File: src/rtl/sync_fifo.sv
// Single-clock FIFO; pointers carry one extra wrap bit to tell full from empty.
module sync_fifo #(
  parameter int unsigned WIDTH = 16,
  parameter int unsigned DEPTH = 8
) (
  input  logic             clk,
  input  logic             rst,
  input  logic             push,
  input  logic             pop,
  input  logic [WIDTH-1:0] din,
  output logic             full,
  output logic             empty,
  output logic [WIDTH-1:0] head
);

  localparam int unsigned AW = $clog2(DEPTH);

  logic [AW:0]      wr_ptr;
  logic [AW:0]      rd_ptr;
  logic [WIDTH-1:0] mem [DEPTH];
  logic             wr_en;
  logic             rd_en;

  assign empty = (wr_ptr == rd_ptr);
  assign full  = (wr_ptr[AW] != rd_ptr[AW]) && (wr_ptr[AW-1:0] == rd_ptr[AW-1:0]);
  assign head  = mem[rd_ptr[AW-1:0]];

  // A write while full is accepted only when the head leaves in the same cycle.
  assign rd_en = pop && !empty;
  assign wr_en = push && (!full || rd_en);

  always_ff @(posedge clk) begin
    if (rst) begin
      wr_ptr <= '0;
      rd_ptr <= '0;
    end else begin
      if (wr_en) wr_ptr <= wr_ptr + (AW+1)'(1);
      if (rd_en) rd_ptr <= rd_ptr + (AW+1)'(1);
    end
  end

  always_ff @(posedge clk) begin
    if (wr_en) mem[wr_ptr[AW-1:0]] <= din;
  end

endmodule

File: config.mk
export PLATFORM = asap7
export DESIGN_NAME = sync_fifo
export DESIGN_NICKNAME = d
export VERILOG_FILES = /design/src/rtl/sync_fifo.sv
export SDC_FILE = /design/constraint.sdc
export NUM_CORES = 1
export LEC_CHECK = 0
export BUFFER_PORTS_ARGS = -buffer_cell BUFx2_ASAP7_75t_R
export CAP_MARGIN = 20
export CORE_UTILIZATION = 55
export CORNER = BC
export CTS_CLUSTER_DIAMETER = 40
export DETAILED_ROUTE_END_ITERATION = 10
export PLACE_DENSITY_LB_ADDON = 0.08
export SLEW_MARGIN = 10
export SYNTH_ARGS = -nofsm -noshare
export SYNTH_HDL_FRONTEND = slang
export SYNTH_SLANG_ARGS = --single-unit
File: constraint.sdc
# times in ps, capacitances in fF
create_clock -name clk -period 210 [get_ports clk]
set_clock_uncertainty 10 [all_clocks]
set_input_delay 42 -clock clk [delete_from_list [all_inputs] [get_ports clk]]
set_output_delay 42 -clock clk [all_outputs]
set_load 0.5 [all_outputs]
Word level (Yosys, flattened, before mapping) --
Memories as Yosys holds them, arrays and structs flattened. A register that Yosys moved wholly into a read port is not among the register bits. Index checks and enable logic that the tools add are counted.
Storage, ports and cells: RAM bits 128, bits in registers 8, output and inout bits 18, memories 1, logic and storage cells 18, input port bits 20
Cells by class: add/sub/neg operators 2, multiplexer cells 4, reductions and logical operators 6, equal/unequal tests 3
Memories:
- mem | depth 8, bits a word 16, rd ports 1, clocked after memory_dff 1, wr ports 1, line 20 | logic [WIDTH-1:0] mem [DEPTH];
Operators by type and width (number):
- 4-bit by 1-bit adder with 4-bit output (second input constant) | 2
- 3-bit two-way mux | 2
- 4-bit equality test | 1
- 3-bit equality test | 1
- 1-bit logical AND | 3
- 1-bit zero test | 2
- 1-bit two-way mux | 2
- 1-bit logical OR | 1
- 1-bit inequality test | 1

Logic depth before layout (Yosys ltp) --
Gate-level depths: netlist of the first run.
depth in word-level cells 7, depth in mapped cells 8, gate-level depth less buffers 5

Worst setup path after synthesis of the first run --
Ideal clock, no wire load.
path type register to register, from register rd_ptr[1], to memory mem[2][10], data arrival time 191.0 ps, library setup time 15.0 ps, data required time 185.0 ps, period minus slack after synthesis 216.0 ps, cell stages (with the launch flop) 8, path buffers 3, path slack -6.0 ps, cell sequence DFFHQNx1 > XOR2x2 > OR5x1 > BUFx6f > BUFx12f > NAND2x2 > BUFx4f > AO21x2
On the way: longest elaborated chain between the ends 7
Ends and longest elaborated chain:
- from (decl) | line 19 | logic [AW:0] rd_ptr;
- from (signal assigned) | line 38 | if (rd_en) rd_ptr <= rd_ptr + (AW+1)'(1);
- 4-bit equality test / 3-bit equality test (equally long branches) | line 24, 25
- 1-bit zero test / 1-bit logical AND (equally long branches) | line 29, 25
- 1-bit logical AND / 1-bit zero test (equally long branches) | line 29, 30
- 1-bit logical OR (*) | line 30 | assign wr_en = push && (!full || rd_en);
- 1-bit logical AND (*) | line 30
- 1-bit two-way mux (*) | line 43 | if (wr_en) mem[wr_ptr[AW-1:0]] <= din;
- 1-bit two-way mux (not written as such) (*) | line 43
- to (decl) | line 20
Every way passes the cells marked *; elsewhere a longest branch is shown, timed or not.

==> run metrics, run 1 <==
via count=7796; Synth warnings=1; wl on M2=between 800 and 900 µm; I/O Buffers=37; dpl ws=-10.3 ps; Tot Pwr=~3.2 mW; reg-to-reg startpoint=rd_ptr[3]; Area contributors post-synth=DFFHQNx1 (41%), AND3x1 (12%), AO21x1 (12%); Slew Viols, Final=0; clock tree from TritonCTS=done; Core Area=178 µm²; Hold Violations, Final=0; Clock power frac=0.334; Adder-Cell Fraction of Synth Area=0; Register Area=around 40 µm²; Top FF cell, synth=DFFHQNx1; Bufs on Longest Clock Path=2; #FFs+latches synth=approximately 140; critical path capture point type=output port; Die H=~15 µm; final WL=approximately 2500 µm; final net count=964; Worst Setup Start Kind=flip-flop; WP data required=between 150 and 200 ps; layout cell share with drive strength beyond 1=0.329; Fin Setup TNS=-2638 ps; Compound-Gate Fraction of Synth Area=0.228; DRT iter0 DRCs=around 210; Simple-Gate Fraction of Synth Area=0.219; Area Overhead vs Synth=20.5%; VDD IR max=just under 9 mV; asr flop ratio synth=0; switching portion of total power=0.256; Psw=just over 800 µW; M4 Routed Length=around 290 µm; RSZ-0062 raised after global routing=true; Die ar.=approximately 240 µm²; worst min path class=input port to flip-flop; clock slew at reported path FFs=between 10 and 15 ps; post-route minimum period=~290 ps; fin crit share=1.36; GRT overflow=0; largest family of logic cells by synthesized area=compound AO/OA/AOI/OAI gates; CTS Buf Count=17; per-cell routed wire length=2.34 µm; post-synthesis cell area=roughly 100 µm²; Synth Instances=848; slew margin rel.=0.806; Max H-tree Level=4; final worst setup slack=-75.6 ps; Skew-Pair Late Insertion Delay=roughly 62 ps; Logic pwr share=0.239; row count=slightly below 50; post-synthesis sequential area ratio=0.405; synthesized area per cell=between 0.1 and 0.15 µm²; M3 Wirelength=1270 µm; Worst Setup Path Type=flip-flop to output port; Final GP Congestion=approximately 0.56; Yosys cell types=26; area occupied by multi-input gates=46.4 µm²; Critical Path Fanout Max=7; Worst-Margin Slew=approximately 62 ps; Seq pwr share=0.426; top cell type by total area after synthesis=DFFHQNx1; total track usage=0.115; root buffer cell=BUFx4; 1st-pass router iterations=4; Initial Utilization=0.562; fmax=between 3000 and 4000 MHz; failing checks=setup timing; DRC=0; post-route insts no fill=approximately 1100; Chip Width=15.5 µm; global-route wire length before repair=~3500 µm; total clock sinks=between 100 and 150; vias in the first global route=about 7000; max-cap viol count=0; CP Data Arrival Time=~230 ps; final setup fails=150; Worst Hold Launch=din[12]; IO Count=38; number of instances in the placed design=~960; antenna-violating nets left=0; Int Pwr=between 2 and 2.5 mW; Final Util=0.678; post-synthesis xor/xnor area fraction=0.0128; DP HPWL=~1500 µm; DR vias/cell=7.39; run status=finished, violations left; largest net degree at the start of global routing=32; Leak=98.1 nW; Synthesized Nets=between 800 and 900; FILL cells=about 900; antenna cell count=0; Synth top area share=0.405; Power Density=around 26000 mW/mm²; most frequent cells in the layout=INVx1 (136), AND3x1 (136), DFFHQNx1 (136), AO21x1 (135), BUFx6f (52)
## path summary, 6_finish.rpt
| path | end | slack, ps | depth (start not counted) |
|---|---|---|---|
| min | mem[5][12] | 2 | 3 |
| max reg2reg | mem[1][14] | -17 | 8 |
| max | head[13] | -76 | 7 |
| min reg2reg | mem[1][15] | 34 | 2 |
## area by class of cell
class	count	share of cell area
multi-input cells	487	0.385
clock buffers	29	0.0427
well taps	98	0.0237
repair buffers	160	0.159
inverters	139	0.0508
clock inverters	3	0.00181
flip-flops and latches	139	0.337
## stage by stage
stage	instance area, µm²	hold WS, ps
floorplan	100	33.6
global placement	104	34.5
detailed placement	104	34.7
CTS	113	0.366
global route	121	0.107
finish	121	2.19
## sequential cells by signal (all words and copies together) (netlist names), named ones only
| signal | flops |
|---|---|
| wr_ptr | 4 |
| rd_ptr | 4 |
| mem | 128 |
## worst max-delay path, cell delays in order (launching register included)
cell,delay [ps]
DFFHQNx2,46
BUFx6f,20
BUFx12f,16
NAND2x1,6
OA211x2,26
OR3x1,24
OA21x2,15
BUFx3,12
## what timing repair did
item                                    in CTS  in global routing
gates cloned                                 5                 22
hold endpoints to repair                    44                 13
hold buffers                                 9                  6
endpoints found under the setup margin      33                149
resized for setup                           31                 87
setup buffers                               11                 14
pin swaps                                   27                 71
## power groups by stage
stage / Sequential [mW] / Clock [mW] / Combinational (mW)
2_1_floorplan: 1.38 / 0 / 0.584
3_3_place_gp: 1.39 / 0 / 0.699
3_5_place_dp: 1.39 / 0 / 0.705
4_1_cts: 1.36 / 1.07 / 0.746
5_1_grt: 1.37 / 1.10 / 0.794
6_report: 1.36 / 1.07 / 0.764
## cells by family (layout without fill, tap and decap cells)
| group | Yosys count | in the layout |
|---|---|---|
| AND/OR/NAND/NOR | 246 | 246 |
| AO/OA/AOI/OAI | 233 | 233 |
| XOR/XNOR | 8 | 8 |
| flip-flops | 139 | 139 |
| buffers and inverters | 222 | 331 |
## synth_stat cells, types with 4 or more instances
master / count
NAND2x1: 54
XOR2x2: 4
AND3x1: 136
AND4x1: 8
XNOR2x2: 4
OR3x1: 19
OA211x2: 48
BUFx4f: 16
DFFHQNx1: 139
AO21x1: 135
BUFx6f: 5
NOR2x1: 20
BUFx2: 56
OA21x2: 16
NAND2x2: 4
INVx1: 139
BUFx3: 5
AO21x2: 30
## metal layers
metal,track usage,part of all wire
M2,0.262,0.36
M3,0.246,0.51
M4,0.0274,0.12
M5,0.0199,0.013
M6,0,0
M7,0,0
Power figures use the tool's default switching activity.
==> run 2: changes to the inputs <==
HOLD_SLACK_MARGIN = 8.0   (was unset)
==> run 2 against run 1 <==
Effect of this change:
- largest cell class unchanged
- via count increased by 0.81%
- sequential share of layout area decreased by 0.097 points
- the run still ends with setup timing unresolved
- worst hold slack improved by 9.1 ps
- count of clock-buffer cells in the layout unchanged
- global-route usage about the same
- maximum frequency decreased by 0.30%
- combinational power about the same
- total power about the same
==> run metrics, run 2 (synthesis results as in run 1) <==
run status=finished, violations left; failing checks=setup timing; Worst Setup Start Kind=flip-flop; placed inst area=104 µm²; most frequent cells in the layout=INVx1 (136), AND3x1 (136), DFFHQNx1 (136), AO21x1 (135), BUFx2 (57); antenna-violating nets left=0; CTS Buf Count=17; final worst setup slack=-76.5 ps; global-route wire length before repair=about 3500 µm; Leak=98.2 nW; Die ar.=about 240 µm²; Skew-Pair Late Insertion Delay=about 62 ps; 1st-pass router iterations=4; row count=around 50; area occupied by multi-input gates=46.4 µm²; via count=7859; Final GP Congestion=~0.56; Seq pwr share=0.426; layout cell share with drive strength beyond 1=0.333; critical path capture point type=output port; Worst-Margin Slew=between 50 and 60 ps; per-cell routed wire length=2.33 µm; Worst Setup Path Type=flip-flop to output port; Critical Path Fanout Max=7; Hold Violations, Final=0; Core Area=between 150 and 200 µm²; final setup fails=150; antenna cell count=0; Power Density=about 26000 mW/mm²; FILL cells=around 900; Bufs on Longest Clock Path=2; VDD IR max=approximately 8.7 mV; Worst R2R Path Depth=8; post-route minimum period=approximately 290 ps; DR vias/cell=roughly 7.4; Clock power frac=0.334; Tot Pwr=~3.2 mW; slew margin rel.=0.816; switching portion of total power=0.256; Die H=15.5 µm; r2r setup slk=-16 ps; WP data required=158 ps; CP Data Arrival Time=~230 ps; final instance area=around 120 µm²; Register Area=just over 40 µm²; Logic pwr share=0.240; IO Count=38; reg-to-reg startpoint=rd_ptr[3]; Int Pwr=about 2.4 mW; clock slew at reported path FFs=12 ps; fin crit share=1.36; post-route insts no fill=about 1100; flip-flop count of the largest register after layout=between 100 and 150; Slew Viols, Final=0; final WL=~2500 µm; I/O Buffers=37; max-cap viol count=0; total clock sinks=139; GRT overflow=0; DP HPWL=between 1000 and 1500 µm; worst min path class=input port to flip-flop; DRC=0; RSZ-0062 raised after global routing=true; vias in the first global route=just over 7000; Max H-tree Level=4; Initial Utilization=0.562; clock tree from TritonCTS=done; fmax=approximately 3500 MHz; Chip Width=~15 µm; end of the critical path=head[10]; root buffer cell=BUFx4; reg2reg end=mem[1][13]; Area Overhead vs Synth=20.9%; number of instances in the placed design=about 960; largest net degree at the start of global routing=32; total track usage=0.115; final net count=a little under 1000; Psw=816 µW; Worst Hold Launch=din[15]; DRT iter0 DRCs=between 150 and 200
[run 2: cell count changes in the layout (fill, tap and decap cells not counted), sizes merged]
cell / previous run / this run
BUF: 189 / 194
[run 2: what timing repair did]
action | in CTS | in global routing
pin swaps | 27 | 71
resized for setup | 31 | 87
cloned | 5 | 22
setup buffers | 11 | 13
hold endpoints to repair | 139 | 2
hold buffers | 20 | 1
setup endpoints to repair | 33 | 149
[run 2: cell type report]
cell class / count / share of cell area
Inverter: 139 / 0.0507
Multi-Input combinational cell: 487 / 0.384
Clock buffer: 29 / 0.0426
Sequential cell: 139 / 0.336
Tap cell: 98 / 0.0236
Clock inverter: 3 / 0.00181
Timing Repair Buffer: 165 / 0.162
[run 2: power groups by stage]
stage                     clock, mW  combinational, mW  sequential, mW
after floorplan                   0              0.584            1.38
after global placement            0              0.699            1.39
after detailed placement          0              0.705            1.39
after CTS                      1.07              0.750            1.36
after global routing           1.10              0.797            1.37
final                          1.07              0.766            1.36
[run 2: worst max-delay path, cell delays in order (launching register included)]
cell      delay [ps]
DFFHQNx2          47
BUFx6f            20
BUFx4             27
OA211x2           23
OR3x1             23
OA21x2            14
BUFx2             13
[run 2: metrics by stage]
stage / worst slack (ps) / utilization / setup TNS (ps) / hold slack [ps]
after global placement: -9.69 / 0.587 / -95.7 / 34.5
after CTS: -73.3 / 0.641 / -1226 / 8.18
after floorplan: -2.48 / - / -74.4 / 33.6
final: -76.5 / 0.680 / -2558 / 11.3
after detailed placement: -10.3 / 0.587 / -113 / 34.7
after global routing: -79.6 / 0.680 / -3039 / 9.23
[run 2: worst min path at each step]
stage / to / slack (ps) / depth (start not counted)
after floorplan: mem[1][0] / 34 / 2
after global placement: mem[7][2] / 35 / 2
after detailed placement: mem[1][11] / 35 / 2
after CTS: rd_ptr[1] / 8 / 4
after global routing: mem[6][15] / 9 / 4
final: mem[6][15] / 11 / 4
[run 2: per-layer routing]
| metal | share of wire | vias to the layer above | global-route usage | wire length (µm) |
|---|---|---|---|---|
| M1 | - | 2997 | - | - |
| M3 | 0.52 | 511 | 0.246 | 1280 |
| M7 | 0 | - | 0 | 0 |
| M2 | 0.36 | 4311 | 0.263 | 895 |
| M6 | 0 | 0 | 0 | 0 |
| M5 | 0.015 | 0 | 0.0206 | 36 |
| M4 | 0.11 | 40 | 0.0263 | 263 |
==> run 3: changes to the inputs <==
CELL_PAD_IN_SITES_DETAIL_PLACEMENT = 1   (was unset)
CELL_PAD_IN_SITES_GLOBAL_PLACEMENT = 1   (was unset)
CORE_UTILIZATION = 44   (was 55)
==> run 3 against run 2 <==
Effect of this change:
- the run still ends with setup timing unresolved
- final cell count is 1.9% higher
- non-clock buffer count is 8 higher
- cell area is 2.5% higher
- combinational power is 5.6% higher
- first-iteration DRC count is 5.3% higher
- die area is 22% higher
- via count is 3.0% higher
- critical endpoint is now head[9]
==> run metrics, run 3 (synthesis results as in run 1) <==
max-cap viol count=0; Clock power frac=0.361; final worst setup slack=-75.0 ps; Worst Setup Path Type=flip-flop to output port; Psw=around 860 µW; most frequent cells in the layout=INVx1 (137), AND3x1 (136), DFFHQNx1 (136), AO21x1 (135), BUFx3 (54); DRC=0; row count=between 50 and 60; VDD IR max=6.84 mV; RSZ-0062 raised after global routing=true; WP data required=approximately 160 ps; Die ar.=between 200 and 300 µm²; slew margin rel.=0.844; critical path capture point type=output port; Initial Utilization=0.449; FILL cells=approximately 1600; Bufs on Longest Clock Path=2; Seq pwr share=0.401; Critical Path Fanout Max=8; placed inst area=106 µm²; vias in the first global route=about 7700; via count=between 8000 and 9000; WHS Path Cells=4; largest net degree at the start of global routing=34; DR vias/cell=roughly 7.5; fin crit share=1.36; clock tree from TritonCTS=done; Skew-Pair Late Insertion Delay=about 64 ps; Int Pwr=around 2.5 mW; Worst R2R Path Depth=8; DRT iter0 DRCs=between 150 and 200; per-cell routed wire length=around 2.7 µm; CTS Buf Count=17; Max H-tree Level=4; 1st-pass router iterations=4; GRT overflow=0; DP HPWL=roughly 1700 µm; dpl ws=-8.38 ps; M3 Wirelength=between 1500 and 2000 µm; Slew Viols, Final=0; total clock sinks=approximately 140; Worst Setup Start Kind=flip-flop; switching portion of total power=0.254; fmax=about 3500 MHz; final setup fails=150; Area Overhead vs Synth=23.9%; Final GP Congestion=0.557; failing checks=setup timing; Die H=17.1 µm; wl on M2=about 1100 µm; antenna-violating nets left=0; Hold Violations, Final=0; M4 Routed Length=about 230 µm; root buffer cell=BUFx4; most common cell after layout, fill and taps aside=INVx1; Fin Setup TNS=-3194 ps; flip-flop count of the largest register after layout=128; post-route minimum period=around 280 ps; run status=finished, violations left; CP Data Arrival Time=around 230 ps; IO Count=38; final instance area=roughly 120 µm²; worst min path class=input port to flip-flop; final WL=about 2900 µm; global-route wire length before repair=~4300 µm; Final Util=0.556; Logic pwr share=0.238; total track usage=0.121; Chip Width=~17 µm; Power Density=between 20000 and 30000 mW/mm²; clock slew at reported path FFs=between 10 and 15 ps; Worst-Margin Slew=49.9 ps; layout cell share with drive strength beyond 1=0.340; antenna cell count=0; I/O Buffers=37; Leak=between 100 and 150 nW; final net count=a little under 1000; Core Area=223 µm²; uppermost layer routed=M5
[run 3: changes by cell type in the layout (fill, tap and decap cells not counted), moves of 3 or more]
cell    change
BUFx6f      -7
BUFx2       -9
BUFx3      +13
BUFx24      +3
BUFx4f      +3
[run 3: per-stage QoR]
step	hold WS [ps]	power [mW]	cells
global route	9.05	3.47	1080
detailed placement	34.8	2.11	978
CTS	9.47	3.37	1063
floorplan	33.6	1.96	848
finish	10.9	3.40	1080
global placement	34.5	2.10	978
[run 3: what timing repair did]
action	CTS	global route
pin swaps	92	59
setup buffers	12	11
hold buffers	20	0
gates cloned	21	10
endpoints found under the setup margin	73	150
resized for setup	67	56
hold endpoints to repair	138	0
[run 3: cell type report]
cell class                 count  area, µm²  area share
clock buffer                  28       5.88      0.0474
clock inverter                 4      0.365     0.00294
inverter                     139       6.11      0.0493
multi-input combinational    487       46.6       0.376
sequential                   139       40.6       0.327
tap                          110       3.21      0.0259
timing repair buffer         173       21.2       0.171
[run 3: worst max-delay path, stage by stage (launching register included)]
cell,delay [ps]
DFFHQNx2,49
BUFx6f,23
BUFx6f,18
OA211x2,26
OR3x1,22
OA21x2,15
BUFx2,13
[run 3: routing by layer]
layer,vias to the layer above,global-route usage
M7,-,0
M6,0,0
M5,0,0.0188
M4,51,0.0233
M3,443,0.273
M2,4591,0.266
M1,3013,-
[run 3: final timing paths]
| kind | start | to | slack, ps |
|---|---|---|---|
| max reg2reg | wr_ptr[3] | mem[3][7] | -23 |
| max | flip-flop | head[9] | -75 |
| min | din[14] | mem[7][14] | 11 |
| min reg2reg | mem[3][2] | mem[3][2] | 34 |
[run 3: power by group through the flow]
stage | logic, mW | clock network, mW | registers [mW]
global route | 0.844 | 1.25 | 1.37
floorplan | 0.584 | 0 | 1.38
finish | 0.809 | 1.23 | 1.36
detailed placement | 0.716 | 0 | 1.39
CTS | 0.779 | 1.23 | 1.36
global placement | 0.707 | 0 | 1.39
